--- config.mk ---
export PLATFORM = asap7
export DESIGN_NAME = imem_loader_flat
export DESIGN_NICKNAME = d
export VERILOG_FILES = /design/src/rtl/imem_loader_pkg.sv /design/src/rtl/imem_loader_if.sv /design/src/rtl/imem_loader_word_assembler.sv /design/src/rtl/imem_loader.sv /design/src/flat_wrapper.sv
export SDC_FILE = /design/constraint.sdc
export NUM_CORES = 1
export LEC_CHECK = 0
export BUFFER_PORTS_ARGS = -buffer_cell BUFx2_ASAP7_75t_R
export CAP_MARGIN = 20
export CORE_ASPECT_RATIO = 0.75
export CORE_MARGIN = 1.2
export CORE_UTILIZATION = 54
export CORNER = TC
export CTS_CLUSTER_DIAMETER = 20
export CTS_CLUSTER_SIZE = 25
export DETAILED_ROUTE_END_ITERATION = 10
export PLACE_DENSITY = 0.72
export SLEW_MARGIN = 20
export SYNTH_ARGS = -nofsm -noshare
export SYNTH_HDL_FRONTEND = slang
export SYNTH_SLANG_ARGS = --single-unit
--- constraint.sdc ---
# times in ps, capacitances in fF
create_clock -name clk -period 380 [get_ports clk]
set_input_delay 19 -clock clk [delete_from_list [all_inputs] [get_ports clk]]
set_output_delay 19 -clock clk [all_outputs]
set_load 2 [all_outputs]
--- src/rtl/imem_loader_pkg.sv ---
// Shared types and constants for the boot-time instruction memory loader.
package imem_loader_pkg;

    typedef enum logic [2:0] {
        IDLE,
        LEN_HI,
        LEN_LO,
        DATA,
        CHECK,
        DONE,
        ERROR
    } loader_state_t;

    localparam logic [7:0] CHECKSUM_INIT    = 8'h00;
    localparam int         LOADER_LEN_BYTES = 2;

endpackage

--- src/rtl/imem_loader_if.sv ---
// Host byte stream (valid/ready) plus the imem write port driven by the loader.
interface imem_loader_if #(
    parameter int ADDR_WIDTH = 10
);
    logic [7:0]            rx_data;
    logic                  rx_valid;
    logic                  rx_ready;
    logic                  imem_we;
    logic [ADDR_WIDTH-1:0] imem_addr;
    logic [31:0]           imem_wd;

    modport master (output rx_data, rx_valid, input rx_ready, imem_we, imem_addr, imem_wd);
    modport slave  (input rx_data, rx_valid, output rx_ready, imem_we, imem_addr, imem_wd);
endinterface

--- src/rtl/imem_loader_word_assembler.sv ---
// Packs four big-endian bytes into a 32-bit word; word_valid pulses one cycle
// after the fourth byte and word_out holds the word until the next one.
module imem_loader_word_assembler (
    input  logic        clk,
    input  logic        reset_n,
    input  logic        clear,
    input  logic        byte_valid,
    input  logic [7:0]  byte_in,
    output logic [1:0]  byte_idx,
    output logic        word_valid,
    output logic [31:0] word_out
);
    logic [23:0] hi_bytes;

    always_ff @(posedge clk or negedge reset_n) begin
        if (!reset_n) begin
            byte_idx   <= 2'd0;
            hi_bytes   <= 24'd0;
            word_valid <= 1'b0;
            word_out   <= 32'd0;
        end else begin
            word_valid <= 1'b0;
            if (clear) begin
                byte_idx <= 2'd0;
                hi_bytes <= 24'd0;
            end else if (byte_valid) begin
                byte_idx <= byte_idx + 2'd1;
                case (byte_idx)
                    2'd0:    hi_bytes[23:16] <= byte_in;
                    2'd1:    hi_bytes[15:8]  <= byte_in;
                    2'd2:    hi_bytes[7:0]   <= byte_in;
                    default: begin
                        word_out   <= {hi_bytes, byte_in};
                        word_valid <= 1'b1;
                    end
                endcase
            end
        end
    end
endmodule

--- src/rtl/imem_loader.sv ---
// Boot loader: parses LEN/data/checksum frames, writes imem sequentially and
// releases cpu_hold only once the XOR checksum of the data bytes matches.
module imem_loader
    import imem_loader_pkg::*;
#(
    parameter int ADDR_WIDTH = 10,
    parameter int BASE_ADDR  = 0
) (
    input  logic                clk,
    input  logic                reset_n,
    input  logic                start,
    imem_loader_if.slave        bus,
    output logic                cpu_hold,
    output logic                done,
    output logic                error,
    output logic [ADDR_WIDTH:0] words_written
);
    loader_state_t                 state;
    logic [8*LOADER_LEN_BYTES-1:0] len;
    logic [8*LOADER_LEN_BYTES-1:0] len_next;
    logic [7:0]                    csum;
    logic [ADDR_WIDTH-1:0]         addr;
    logic [1:0]                    byte_idx;
    logic                          accept, restart, last_word;

    assign bus.rx_ready = (state == LEN_HI) || (state == LEN_LO) ||
                          (state == DATA)   || (state == CHECK);
    assign accept    = bus.rx_valid && bus.rx_ready;
    assign restart   = start && ((state == IDLE) || (state == DONE) || (state == ERROR));
    assign len_next  = {len[15:8], bus.rx_data};
    // Write count lags acceptance by two cycles but words are >= 4 cycles apart.
    assign last_word = (32'(words_written) + 32'd1) == 32'(len);
    assign bus.imem_addr = addr;

    imem_loader_word_assembler u_asm (
        .clk        (clk),
        .reset_n    (reset_n),
        .clear      (restart),
        .byte_valid (accept && (state == DATA)),
        .byte_in    (bus.rx_data),
        .byte_idx   (byte_idx),
        .word_valid (bus.imem_we),
        .word_out   (bus.imem_wd)
    );

    always_ff @(posedge clk or negedge reset_n) begin
        if (!reset_n) begin
            state         <= IDLE;
            len           <= '0;
            csum          <= CHECKSUM_INIT;
            addr          <= ADDR_WIDTH'(BASE_ADDR);
            words_written <= '0;
            cpu_hold      <= 1'b1;
            done          <= 1'b0;
            error         <= 1'b0;
        end else begin
            if (bus.imem_we) begin
                addr          <= addr + ADDR_WIDTH'(1);
                words_written <= words_written + (ADDR_WIDTH+1)'(1);
            end
            case (state)
                IDLE, DONE, ERROR: if (start) begin
                    state         <= LEN_HI;
                    csum          <= CHECKSUM_INIT;
                    addr          <= ADDR_WIDTH'(BASE_ADDR);
                    words_written <= '0;
                    cpu_hold      <= 1'b1;
                    done          <= 1'b0;
                    error         <= 1'b0;
                end
                LEN_HI: if (accept) begin
                    len[15:8] <= bus.rx_data;
                    state     <= LEN_LO;
                end
                LEN_LO: if (accept) begin
                    len[7:0] <= bus.rx_data;
                    if (32'(len_next) > (32'd1 << ADDR_WIDTH)) begin
                        state <= ERROR;
                        error <= 1'b1;
                    end else if (len_next == '0) begin
                        state <= CHECK;
                    end else begin
                        state <= DATA;
                    end
                end
                DATA: if (accept) begin
                    csum <= csum ^ bus.rx_data;
                    if (byte_idx == 2'd3 && last_word) state <= CHECK;
                end
                CHECK: if (accept) begin
                    if (bus.rx_data == csum) begin
                        state    <= DONE;
                        done     <= 1'b1;
                        cpu_hold <= 1'b0;
                    end else begin
                        state <= ERROR;
                        error <= 1'b1;
                    end
                end
                default: state <= IDLE;
            endcase
        end
    end
endmodule
--- src/flat_wrapper.sv ---
// flat-port wrapper written by rule: the top's interface ports become plain ports
module imem_loader_flat import imem_loader_pkg::*;
#(
    parameter int ADDR_WIDTH = 10,
    parameter int BASE_ADDR  = 0
)
  (clk, reset_n, start, cpu_hold, done, error, words_written, bus_rx_data, bus_rx_valid, bus_rx_ready, bus_imem_we, bus_imem_addr, bus_imem_wd);
  imem_loader_if #(.ADDR_WIDTH(ADDR_WIDTH)) bus_i ();
  input  logic clk;
  input  logic reset_n;
  input  logic start;
  output logic cpu_hold;
  output logic done;
  output logic error;
  output logic [ADDR_WIDTH:0] words_written;
  input wire logic [$bits(bus_i.rx_data)-1:0] bus_rx_data;
  input wire logic [$bits(bus_i.rx_valid)-1:0] bus_rx_valid;
  output wire logic [$bits(bus_i.rx_ready)-1:0] bus_rx_ready;
  output wire logic [$bits(bus_i.imem_we)-1:0] bus_imem_we;
  output wire logic [$bits(bus_i.imem_addr)-1:0] bus_imem_addr;
  output wire logic [$bits(bus_i.imem_wd)-1:0] bus_imem_wd;
  assign bus_i.rx_data = bus_rx_data;
  assign bus_i.rx_valid = bus_rx_valid;
  assign bus_rx_ready = bus_i.rx_ready;
  assign bus_imem_we = bus_i.imem_we;
  assign bus_imem_addr = bus_i.imem_addr;
  assign bus_imem_wd = bus_i.imem_wd;
  imem_loader #(.ADDR_WIDTH(ADDR_WIDTH), .BASE_ADDR(BASE_ADDR)) u_core (.clk(clk), .reset_n(reset_n), .start(start), .bus(bus_i), .cpu_hold(cpu_hold), .done(done), .error(error), .words_written(words_written));
endmodule
==> impl_metrics.prom, run 1 <==
# TYPE chip_impl_metric gauge
chip_impl_info{name="outcome",value="complete, no violations"} 1
chip_impl_metric{name="drive_gt1_share",unit="%"} 34.0
chip_impl_metric{name="yosys_warnings",unit=""} 1
chip_impl_metric{name="cts_inserted_buffers",unit=""} 9
chip_impl_metric{name="dp_hpwl",unit="mm"} 1.16
chip_impl_metric{name="routed-via-count",unit=""} 5971
chip_impl_metric{name="synth_top_area_share",unit="%"} 49.4
chip_impl_metric{name="finalHoldViolations",unit=""} 0
chip_impl_metric{name="die_span_y",unit="um"} 13.2
chip_impl_metric{name="slew_viol_final",unit=""} 0
chip_impl_metric{name="worst-slew-pin-transition",unit="ps"} 176
chip_impl_metric{name="leakage_power_summed_over_all_cells",unit="nW"} 72.5
chip_impl_metric{name="areaGrowthSynthToFinish",unit="%"} 16.5
chip_impl_metric{name="global_route_wire_length_before_repair",unit="mm"} 2.67
chip_impl_metric{name="timing.critical_path.arrival",unit="ps"} 404
chip_impl_metric{name="place_congestion",unit=""} 0.593
chip_impl_metric{name="max-clock-path-buffers",unit=""} 2
chip_impl_metric{name="grt_max_degree",unit=""} 48
chip_impl_metric{name="timing.final.crit_share",unit="%"} 92.4
chip_impl_metric{name="netlist_instances",unit=""} 592
chip_impl_info{name="hold_path_class",value="in -> async"} 1
chip_impl_metric{name="ys_ff_latch",unit=""} 110
chip_impl_info{name="worstSetupPathType",value="reg -> reg"} 1
chip_impl_metric{name="yosysUniqueCellTypes",unit=""} 30
chip_impl_metric{name="clock_skew",unit="ps"} 5.04
chip_impl_metric{name="cell_area_after_synthesis",unit="um2"} 84.5
chip_impl_metric{name="finalPower",unit="mW"} 1.21
chip_impl_metric{name="internal-power",unit="uW"} 795
chip_impl_metric{name="synth_area_per_cell",unit="um2"} 0.143
chip_impl_info{name="critical_path.reg2reg.endpoint",value="u_core.state[2]"} 1
chip_impl_info{name="tritoncts_clock_tree",value="built"} 1
chip_impl_info{name="final_cell_mix",value="DFFASRHQNx1 (110), TIEHIx1 (110), BUFx2 (84)"} 1
chip_impl_metric{name="detail_route.wirelength",unit="mm"} 1.65
chip_impl_metric{name="instances_no_fill",unit=""} 858
chip_impl_metric{name="num_antenna_cells",unit=""} 0
chip_impl_metric{name="htree_levels",unit=""} 3
chip_impl_metric{name="fmax",unit="MHz"} 2850
chip_impl_metric{name="first_global_vias",unit=""} 5295
chip_impl_info{name="category_of_the_worst_setup_path_launch_point",value="flop"} 1
chip_impl_info{name="synth_area_leader_cell",value="DFFASRHQNx1"} 1
chip_impl_metric{name="buffer_ports.inserted",unit=""} 69
chip_impl_metric{name="switching_power_as_a_share_of_total_power",unit="%"} 34.3
chip_impl_metric{name="io-pin-count",unit=""} 70
chip_impl_metric{name="power.ir.vdd_worst",unit="V"} 0.00543
chip_impl_info{name="r2r_start",value="u_core.words_written[3]"} 1
chip_impl_metric{name="slowest_delay",unit="ps"} 74
chip_impl_metric{name="clkTransAtPathRegs",unit="ps"} 32
chip_impl_info{name="rsz0062_at_grt",value="no"} 1
chip_impl_metric{name="grt.total_usage",unit="%"} 9.11
chip_impl_metric{name="setup_viol",unit=""} 0
chip_impl_metric{name="cts_post_setup_buffers_inserted",unit=""} 0
chip_impl_metric{name="seq_area_frac_synth",unit="%"} 49.4
chip_impl_info{name="timing.critical_path.slowest_stage_cell",value="OR5x1"} 1
chip_impl_metric{name="path_max_fanout",unit=""} 9
chip_impl_info{name="crit_path_cell_trace",value="OR5x1, OR3x1, XNOR2x2, OA21x2, AND5x1, OA21x2, OA21x2"} 1
chip_impl_metric{name="critPathRequiredTime",unit="ps"} 433
chip_impl_info{name="setup.worst_path.end_class",value="flop"} 1
chip_impl_metric{name="slew_headroom",unit="%"} 45.0
chip_impl_metric{name="coreArea",unit="um2"} 151
chip_impl_metric{name="drc_errors",unit=""} 0
chip_impl_metric{name="antenna_violating_nets_post_route",unit=""} 0
chip_impl_metric{name="power.density",unit="mW/mm2"} 12300
chip_impl_metric{name="nNetsFinal",unit=""} 787
chip_impl_metric{name="p_clk_share",unit="%"} 15.5
chip_impl_info{name="crit_path_frequent_cell",value="OA21x2"} 1
chip_impl_metric{name="grt.overflow.total",unit=""} 0
chip_impl_metric{name="reg2reg_depth",unit=""} 7
chip_impl_metric{name="drt-wirelength-per-cell",unit="um"} 1.92
chip_impl_metric{name="fillCellCount",unit=""} 861
chip_impl_metric{name="reg2reg_setup_slack",unit="ps"} 29
chip_impl_metric{name="switchingPower",unit="uW"} 416
chip_impl_metric{name="start_util",unit="%"} 55.9
chip_impl_metric{name="seq_power_share",unit="%"} 44.4
chip_impl_metric{name="cts_sinks",unit=""} 110
chip_impl_metric{name="placed_cells_incl_taps",unit=""} 826
chip_impl_metric{name="floorplan.die.width",unit="um"} 16.8
chip_impl_metric{name="insertion_delay",unit="ps"} 69
chip_impl_metric{name="tns",unit="ps"} 0
chip_impl_metric{name="period_minus_slack",unit="ps"} 351
chip_impl_metric{name="post_drt_via_cell_ratio",unit=""} 6.96
chip_impl_info{name="synth_top_cells_by_area",value="DFFASRHQNx1 (49%), NAND2x1 (7.2%), OA21x2 (6.8%)"} 1
chip_impl_metric{name="design.die.area",unit="um2"} 223
chip_impl_metric{name="first_iter_violations",unit=""} 114
chip_impl_info{name="root_buffer",value="BUFx4"} 1
chip_impl_metric{name="comb_power_share",unit="%"} 40.1
chip_impl_metric{name="max-cap-violations",unit=""} 0
chip_impl_metric{name="placementRows",unit=""} 39
chip_impl_metric{name="drt_first_pass_iters",unit=""} 3
[logic make-up after synthesis]
family / synth area share [%]
other: 0.0518
AOI/OAI and AO/OA: 17.6
buffers and inverters: 7.99
DFF: 49.4
xor gates and xnor gates: 4.02
and+or+nand+nor: 20.9
[stage by stage]
stage	hold WS (ps)	instance area, um2	setup WS (ps)	utilization (%)
floorplan	-7.67	89.2	31.5	-
global placement	56.2	95.3	40.1	63.0
detailed placement	57.8	95.3	37.4	63.0
CTS	0.146	98.2	31.6	64.9
global route	0.819	98.4	17.1	65.1
finish	0.0692	98.4	29.0	65.1
[synth_stat cells]
| master | count |
|---|---|
| BUFx2 | 34 |
| TIEHIx1 | 1 |
| DFFASRHQNx1 | 110 |
| OR2x2 | 29 |
| OAI21x1 | 8 |
| OA211x2 | 23 |
| XNOR2x1 | 2 |
| XOR2x2 | 4 |
| OA31x2 | 1 |
| NOR2x1 | 10 |
| AO22x1 | 1 |
| BUFx6f | 2 |
| OAI22x1 | 8 |
| NOR3x1 | 1 |
| AND4x1 | 10 |
| AO221x1 | 1 |
| AND3x1 | 35 |
| AOI21x1 | 3 |
| BUFx3 | 5 |
| OR5x1 | 4 |
| XNOR2x2 | 15 |
| OR3x1 | 16 |
| OR4x1 | 6 |
| OA21x2 | 56 |
| AO33x2 | 1 |
| AO21x1 | 39 |
| AND2x2 | 15 |
| INVx1 | 81 |
| AND5x1 | 1 |
| NAND2x1 | 70 |
[layer usage]
metal  up-vias  GRT usage, %  wire (um)
M6           0             0          0
M2        3362          23.3        662
M5           0          2.16         49
M7           -             0          0
M4          55          2.65        168
M3         366          16.8        766
M1        2188             -          -
[cell type report]
class / instances / area (um2) / area share, %
well taps: 78 / 2.27 / 2.31
clock inverters: 5 / 0.714 / 0.726
inverters: 81 / 3.56 / 3.61
flip-flops and latches: 110 / 41.7 / 42.4
multi-input cells: 359 / 36.0 / 36.6
tie cells: 110 / 4.81 / 4.89
clock buffers: 11 / 1.27 / 1.29
repair buffers: 104 / 8.11 / 8.24
[worst max path at each step]
stage | startpoint | endpoint | slack [ps] | depth (start not counted)
final | u_core.words_written[3] | u_core.state[2] | 29 | 7
after floorplan | u_core.words_written[4] | u_core.state[2] | 31 | 9
after CTS | u_core.state[1] | u_core.u_asm.hi_bytes[6] | 32 | 5
after detailed placement | u_core.state[1] | u_core.u_asm.hi_bytes[1] | 37 | 5
after global placement | u_core.words_written[3] | u_core.state[2] | 40 | 7
after global routing | u_core.state[0] | u_core.u_asm.hi_bytes[11] | 17 | 7
[flip-flops by register name (all words and copies together), names as in the netlist]
signal                   count
u_core.u_asm.word_out       32
u_core.u_asm.hi_bytes       24
u_core.len                  16
u_core.words_written        11
u_core.bus.imem_addr        10
u_core.csum                  8
u_core.state                 3
u_core.u_asm.byte_idx        2
u_core.cpu_hold              1
u_core.done                  1
u_core.error                 1
u_core.u_asm.word_valid      1
[critical path, delay by kind of cell (launching register included)]
kind	cells	cell delay, ps
AND/OR/NAND/NOR	3	167
AO/OA/AOI/OAI	3	68
flip-flops	1	65
XOR/XNOR	1	34
[power by group through the flow]
stage	clock, mW	sequential, mW	combinational, mW
finish	0.187	0.538	0.486
global route	0.199	0.544	0.512
CTS	0.190	0.538	0.489
detailed placement	0	0.549	0.484
global placement	0	0.549	0.477
floorplan	0	0.543	0.369
[what timing repair did]
| item | 4_1_cts | 5_1_grt |
|---|---|---|
| endpoints found under the hold margin | 115 | 5 |
| resized for setup | 0 | 0 |
| hold buffers | 13 | 3 |
Note: power is estimated with default switching activity, not from simulation.
==> inputs of run 2 (changes only) <==
--- a/config.mk
+++ b/config.mk
@@ -14,7 +14,7 @@
 export CTS_CLUSTER_DIAMETER = 20
 export CTS_CLUSTER_SIZE = 25
 export DETAILED_ROUTE_END_ITERATION = 10
-export PLACE_DENSITY = 0.72
+export PLACE_DENSITY_LB_ADDON = 0.05
 export SLEW_MARGIN = 20
 export SYNTH_ARGS = -nofsm -noshare
 export SYNTH_HDL_FRONTEND = slang
==> run 2 against run 1 <==
  * Largest cell class unchanged
  * Sequential power is essentially flat
  * Maximum frequency shrank 0.82%
  * Wire length grew 0.18%
  * Register-to-register slack lost 3 ps
  * Via count shrank 1.2%
==> impl_metrics.prom, run 2 (synthesis results as in run 1) <==
# TYPE chip_impl_metric gauge
chip_impl_metric{name="areaGrowthSynthToFinish",unit="%"} 16.5
chip_impl_info{name="layout_top_registers",value="u_core.u_asm.word_out: 32 flops, u_core.u_asm.hi_bytes: 24 flops, u_core.len: 16 flops"} 1
chip_impl_metric{name="worst-slew-pin-transition",unit="ps"} 221
chip_impl_metric{name="cts_inserted_buffers",unit=""} 9
chip_impl_metric{name="dp_hpwl",unit="mm"} 1.14
chip_impl_metric{name="finalPower",unit="mW"} 1.22
chip_impl_metric{name="nNetsFinal",unit=""} 787
chip_impl_metric{name="tns",unit="ps"} 0
chip_impl_metric{name="timing.critical_path.arrival",unit="ps"} 406
chip_impl_metric{name="start_util",unit="%"} 55.9
chip_impl_info{name="setup.worst_path.end_class",value="flop"} 1
chip_impl_info{name="worstSetupPathType",value="reg -> reg"} 1
chip_impl_metric{name="drt-m2-wl",unit="um"} 671
chip_impl_metric{name="instances_no_fill",unit=""} 858
chip_impl_metric{name="wl_m3",unit="um"} 774
chip_impl_info{name="largest_reg_by_ff_count",value="u_core.u_asm.word_out"} 1
chip_impl_metric{name="global_route_wire_length_before_repair",unit="mm"} 2.72
chip_impl_metric{name="num_antenna_cells",unit=""} 0
chip_impl_metric{name="floorplan.die.width",unit="um"} 16.8
chip_impl_info{name="outcome",value="complete, no violations"} 1
chip_impl_info{name="rsz0062_at_grt",value="no"} 1
chip_impl_info{name="critical-path-top-delay-family",value="simple AND/OR/NAND/NOR gates"} 1
chip_impl_info{name="timing.critical_path.slowest_stage_cell",value="OR5x1"} 1
chip_impl_metric{name="detail_route.wirelength",unit="mm"} 1.65
chip_impl_info{name="hold_path_class",value="in -> reg"} 1
chip_impl_metric{name="antenna_violating_nets_post_route",unit=""} 0
chip_impl_metric{name="design.die.area",unit="um2"} 223
chip_impl_metric{name="period_minus_slack",unit="ps"} 354
chip_impl_metric{name="placementRows",unit=""} 39
chip_impl_metric{name="fmax",unit="MHz"} 2830
chip_impl_metric{name="critPathRequiredTime",unit="ps"} 432
chip_impl_metric{name="io-pin-count",unit=""} 70
chip_impl_metric{name="slowest_delay",unit="ps"} 75
chip_impl_info{name="final_cell_mix",value="DFFASRHQNx1 (110), TIEHIx1 (110), BUFx2 (85)"} 1
chip_impl_metric{name="setup_viol",unit=""} 0
chip_impl_metric{name="drt-wirelength-per-cell",unit="um"} 1.92
chip_impl_metric{name="leakage_power_summed_over_all_cells",unit="nW"} 72.3
chip_impl_metric{name="htree_levels",unit=""} 3
chip_impl_metric{name="slew_viol_final",unit=""} 0
chip_impl_metric{name="first_iter_violations",unit=""} 128
chip_impl_metric{name="drc_errors",unit=""} 0
chip_impl_info{name="crit_path_cell_trace",value="OR5x1, OR3x1, XNOR2x2, OA21x2, AND5x1, OA21x2, OA21x2"} 1
chip_impl_metric{name="power.density",unit="mW/mm2"} 12400
chip_impl_metric{name="die_span_y",unit="um"} 13.2
chip_impl_metric{name="post_drt_via_cell_ratio",unit=""} 6.87
chip_impl_metric{name="drive_gt1_share",unit="%"} 34.0
chip_impl_metric{name="buffer_ports.inserted",unit=""} 69
chip_impl_metric{name="insertion_delay",unit="ps"} 68
chip_impl_info{name="category_of_the_worst_setup_path_launch_point",value="flop"} 1
chip_impl_metric{name="final_util",unit="%"} 65.1
chip_impl_metric{name="path_max_fanout",unit=""} 9
chip_impl_metric{name="slew_headroom",unit="%"} 30.9
chip_impl_metric{name="finalHoldViolations",unit=""} 0
chip_impl_info{name="tritoncts_clock_tree",value="built"} 1
chip_impl_info{name="crit_path_frequent_cell",value="OA21x2"} 1
chip_impl_metric{name="holdBufCountCts",unit=""} 15
chip_impl_metric{name="grt.total_usage",unit="%"} 9.29
chip_impl_metric{name="timing.final.crit_share",unit="%"} 93.1
chip_impl_metric{name="grt_max_degree",unit=""} 51
chip_impl_metric{name="power.ir.vdd_worst",unit="V"} 0.00538
chip_impl_metric{name="largest_reg_flops",unit=""} 32
chip_impl_metric{name="coreArea",unit="um2"} 151
chip_impl_metric{name="cts_post_setup_buffers_inserted",unit=""} 0
chip_impl_info{name="root_buffer",value="BUFx4"} 1
chip_impl_metric{name="cp.buffers_inverters",unit=""} 0
chip_impl_metric{name="fillCellCount",unit=""} 852
chip_impl_metric{name="max-clock-path-buffers",unit=""} 2
chip_impl_metric{name="placed_cells_incl_taps",unit=""} 825
chip_impl_metric{name="place_congestion",unit=""} 0.542
chip_impl_metric{name="grt.overflow.total",unit=""} 0
chip_impl_metric{name="clock_skew",unit="ps"} 4.81
chip_impl_metric{name="cts_sinks",unit=""} 110
chip_impl_metric{name="post_cts.resized_instances",unit=""} 0
chip_impl_metric{name="routed-via-count",unit=""} 5897
chip_impl_metric{name="max-cap-violations",unit=""} 0
chip_impl_metric{name="first_global_vias",unit=""} 5418
chip_impl_metric{name="drt_first_pass_iters",unit=""} 3
chip_impl_metric{name="m4_length",unit="um"} 157
chip_impl_metric{name="clkTransAtPathRegs",unit="ps"} 32
-- run 2: worst paths after layout --
check                                         from                  endpoint  slack, ps  cells past startpoint
max                        u_core.words_written[4]           u_core.state[2]         26                      7
min                                 bus_rx_data[3]  u_core.u_asm.word_out[3]          3                      3
max reg2reg                u_core.words_written[4]           u_core.state[2]         26                      7
min reg2reg                        u_core.cpu_hold           u_core.cpu_hold         59                      1
max in group asynchronous                  reset_n   u_core.words_written[5]        266                      5
min in group asynchronous                  reset_n           u_core.cpu_hold          9                      5
-- run 2: cell type report --
cell class | count | area (um2) | share of cell area [%]
flip-flops and latches | 110 | 41.7 | 42.4
multi-input cells | 359 | 36.0 | 36.6
clock buffers | 12 | 1.50 | 1.53
repair buffers | 104 | 7.98 | 8.10
clock inverters | 4 | 0.642 | 0.652
inverters | 81 | 3.56 | 3.61
well taps | 78 | 2.27 | 2.31
tie cells | 110 | 4.81 | 4.89
-- run 2: layer usage --
layer / part of all wire (%) / global-route usage, % / up-vias
M1: - / - / 2188
M2: 41 / 23.4 / 3313
M3: 47 / 17.6 / 340
M4: 9.5 / 2.53 / 56
M5: 2.8 / 2.24 / 0
M6: 0 / 0 / 0
M7: 0 / 0 / -
-- run 2: per-stage QoR --
| stage | hold WS (ps) | cell area [um2] | worst slack, ps |
|---|---|---|---|
| after detailed placement | 49.9 | 95.1 | 36.1 |
| after global placement | 50.6 | 95.1 | 39.0 |
| after global routing | 1.66 | 98.4 | 18.8 |
| after floorplan | -7.67 | 89.2 | 31.5 |
| final | 3.35 | 98.4 | 26.1 |
| after CTS | 0.356 | 98.3 | 29.7 |
-- run 2: where the power goes --
part | internal (mW) | switching (mW) | leakage (nW) | total [mW]
clock network | 0.0810 | 0.117 | 2.46 | 0.198
logic | 0.253 | 0.232 | 50.2 | 0.484
registers | 0.473 | 0.0639 | 19.7 | 0.537
total | 0.807 | 0.413 | 72.3 | 1.22
-- run 2: worst min-delay path, cell delays in order --
cell	delay (ps)
BUFx2	15
BUFx2	30
AO21x1	27
==> inputs of run 3 (changes only) <==
==> constraint.sdc (replaced) <==
# times in ps, capacitances in fF
create_clock -name clk -period 390 [get_ports clk]
set_input_delay 19.5 -clock clk [delete_from_list [all_inputs] [get_ports clk]]
set_output_delay 19.5 -clock clk [all_outputs]
set_load 2 [all_outputs]
==> run 3 against run 2 <==
  * Die area is the same
  * Non-clock buffer count decreased by 2
  * Clock skew about the same
  * Maximum frequency increased by 0.47%
  * Sequential power is 3% lower
  * Via count is 0.86% higher
  * Sequential share of layout area up 0.20 points
  * Clock power is 12% lower
  * Setup slack improved by 12 ps
  * First-iteration DRC count rose by 48%
  * Global-route usage about the same
  * Cell area shrank 0.47%
==> impl_metrics.prom, run 3 (synthesis results as in run 1) <==
# TYPE chip_impl_metric gauge
chip_impl_metric{name="coreArea",unit="um2"} 151
chip_impl_metric{name="clkTransAtPathRegs",unit="ps"} 33
chip_impl_metric{name="design.die.area",unit="um2"} 223
chip_impl_metric{name="tns",unit="ps"} 0
chip_impl_metric{name="nNetsFinal",unit=""} 785
chip_impl_info{name="final_cell_mix",value="DFFASRHQNx1 (110), TIEHIx1 (110), BUFx2 (84)"} 1
chip_impl_metric{name="routed-via-count",unit=""} 5948
chip_impl_metric{name="wl_m3",unit="um"} 771
chip_impl_metric{name="sequential_cell_area",unit="um2"} 41.7
chip_impl_metric{name="cts_sinks",unit=""} 110
chip_impl_metric{name="final_design_area_no_fill",unit="um2"} 98.0
chip_impl_info{name="setup.worst_path.end_class",value="flop"} 1
chip_impl_metric{name="multi_input_area",unit="um2"} 36.0
chip_impl_metric{name="slew_headroom",unit="%"} 42.8
chip_impl_metric{name="global_route_wire_length_before_repair",unit="mm"} 2.69
chip_impl_metric{name="setup_viol",unit=""} 0
chip_impl_metric{name="num_antenna_cells",unit=""} 0
chip_impl_metric{name="reg2reg_setup_slack",unit="ps"} 38
chip_impl_metric{name="io-pin-count",unit=""} 70
chip_impl_metric{name="buffer_ports.inserted",unit=""} 69
chip_impl_metric{name="slowest_delay",unit="ps"} 74
chip_impl_metric{name="fmax",unit="MHz"} 2840
chip_impl_metric{name="drc_errors",unit=""} 0
chip_impl_metric{name="post_cts.resized_instances",unit=""} 0
chip_impl_metric{name="start_util",unit="%"} 55.9
chip_impl_info{name="largest_reg_by_ff_count",value="u_core.u_asm.word_out"} 1
chip_impl_metric{name="m4_length",unit="um"} 175
chip_impl_metric{name="areaGrowthSynthToFinish",unit="%"} 16.0
chip_impl_info{name="crit_path_frequent_cell",value="OA21x2"} 1
chip_impl_metric{name="fillCellCount",unit=""} 839
chip_impl_info{name="category_of_the_worst_setup_path_launch_point",value="flop"} 1
chip_impl_metric{name="insertion_delay",unit="ps"} 69
chip_impl_metric{name="floorplan.die.width",unit="um"} 16.8
chip_impl_metric{name="detail_route.wirelength",unit="mm"} 1.66
chip_impl_info{name="layout_top_registers",value="u_core.u_asm.word_out: 32 flops, u_core.u_asm.hi_bytes: 24 flops, u_core.len: 16 flops"} 1
chip_impl_metric{name="grt.overflow.total",unit=""} 0
chip_impl_metric{name="cts_post_setup_buffers_inserted",unit=""} 0
chip_impl_metric{name="period_minus_slack",unit="ps"} 352
chip_impl_metric{name="timing.final.crit_share",unit="%"} 90.3
chip_impl_metric{name="htree_levels",unit=""} 3
chip_impl_metric{name="max-cap-violations",unit=""} 0
chip_impl_metric{name="max-clock-path-buffers",unit=""} 2
chip_impl_metric{name="timing.critical_path.arrival",unit="ps"} 404
chip_impl_metric{name="first_iter_violations",unit=""} 190
chip_impl_metric{name="power.ir.vdd_worst",unit="V"} 0.00512
chip_impl_metric{name="worst-slew-pin-transition",unit="ps"} 183
chip_impl_info{name="worstSetupPathType",value="reg -> reg"} 1
chip_impl_metric{name="largest_reg_flops",unit=""} 32
chip_impl_metric{name="first_global_vias",unit=""} 5412
chip_impl_metric{name="clock_skew",unit="ps"} 4.83
chip_impl_info{name="tritoncts_clock_tree",value="built"} 1
chip_impl_metric{name="power.density",unit="mW/mm2"} 11900
chip_impl_metric{name="dp_hpwl",unit="mm"} 1.14
chip_impl_info{name="crit_path_cell_trace",value="OR5x1, OR3x1, XNOR2x2, OA21x2, AND5x1, OA21x2, OA21x2"} 1
chip_impl_metric{name="drive_gt1_share",unit="%"} 33.8
chip_impl_metric{name="post_drt_via_cell_ratio",unit=""} 6.95
chip_impl_metric{name="placementRows",unit=""} 39
chip_impl_metric{name="place_congestion",unit=""} 0.538
chip_impl_metric{name="drt-m2-wl",unit="um"} 665
chip_impl_metric{name="critPathRequiredTime",unit="ps"} 442
chip_impl_metric{name="finalHoldViolations",unit=""} 0
chip_impl_metric{name="grt.total_usage",unit="%"} 9.25
chip_impl_metric{name="grt_max_degree",unit=""} 43
chip_impl_metric{name="cts_inserted_buffers",unit=""} 9
chip_impl_info{name="outcome",value="complete, no violations"} 1
chip_impl_metric{name="leakage_power_summed_over_all_cells",unit="nW"} 71.5
chip_impl_info{name="timing.critical_path.slowest_stage_cell",value="OR5x1"} 1
chip_impl_metric{name="antenna_violating_nets_post_route",unit=""} 0
chip_impl_info{name="hold_path_class",value="in -> reg"} 1
chip_impl_metric{name="holdBufCountCts",unit=""} 15
chip_impl_metric{name="die_span_y",unit="um"} 13.2
chip_impl_metric{name="drt-wirelength-per-cell",unit="um"} 1.94
chip_impl_metric{name="drt_first_pass_iters",unit=""} 3
chip_impl_metric{name="path_max_fanout",unit=""} 9
chip_impl_info{name="root_buffer",value="BUFx4"} 1
chip_impl_metric{name="dpl_cell_area",unit="um2"} 95.0
chip_impl_metric{name="slew_viol_final",unit=""} 0
chip_impl_info{name="rsz0062_at_grt",value="no"} 1
==> run 3: worst paths after layout <==
check                                         from                  endpoint  cells past startpoint
max                        u_core.words_written[4]           u_core.state[2]                      7
min reg2reg                        u_core.cpu_hold           u_core.cpu_hold                      1
max reg2reg                u_core.words_written[4]           u_core.state[2]                      7
min                                 bus_rx_data[3]  u_core.u_asm.word_out[3]                      3
max in group asynchronous                  reset_n  u_core.u_asm.byte_idx[0]                      5
min in group asynchronous                  reset_n           u_core.cpu_hold                      5
==> run 3: power by group <==
group | internal [mW] | leakage, nW | switching (mW)
logic | 0.246 | 49.9 | 0.225
clock network | 0.0588 | 1.94 | 0.116
registers | 0.461 | 19.7 | 0.0620
total | 0.766 | 71.5 | 0.403
==> run 3: final cells by class <==
cell class	count	area share, %
clock buffers	10	1.12
multi-input cells	359	36.7
inverters	81	3.63
tie cells	110	4.91
repair buffers	102	7.98
clock inverters	6	0.759
well taps	78	2.32
flip-flops and latches	110	42.6
==> run 3: through the flow <==
step | power, mW | hold WS, ps | utilization [%] | setup WS [ps] | cells
2_1_floorplan | 0.888 | -7.17 | - | 41.5 | 701
3_3_place_gp | 0.998 | 45.7 | 62.8 | 48.8 | 824
3_5_place_dp | 1.00 | 46.3 | 62.8 | 48.1 | 824
4_1_cts | 1.18 | 0.0922 | 64.7 | 40.8 | 855
5_1_grt | 1.21 | 0.205 | 64.8 | 31.9 | 856
6_report | 1.17 | 3.39 | 64.8 | 37.8 | 856
==> run 3: critical path: cells and delay by family, from the launching register on <==
kind | cells | cell delay, ps
AOI/OAI and AO/OA | 3 | 67
xor gates and xnor gates | 1 | 34
DFF | 1 | 67
and+or+nand+nor | 3 | 166
==> run 3: metal layers <==
metal,vias up,global-route usage (%),share of wire (%)
M7,-,0,0
M3,390,17.2,47
M1,2185,-,-
M2,3322,23.7,40
M5,0,2.07,2.8
M4,51,2.61,11
M6,0,0,0
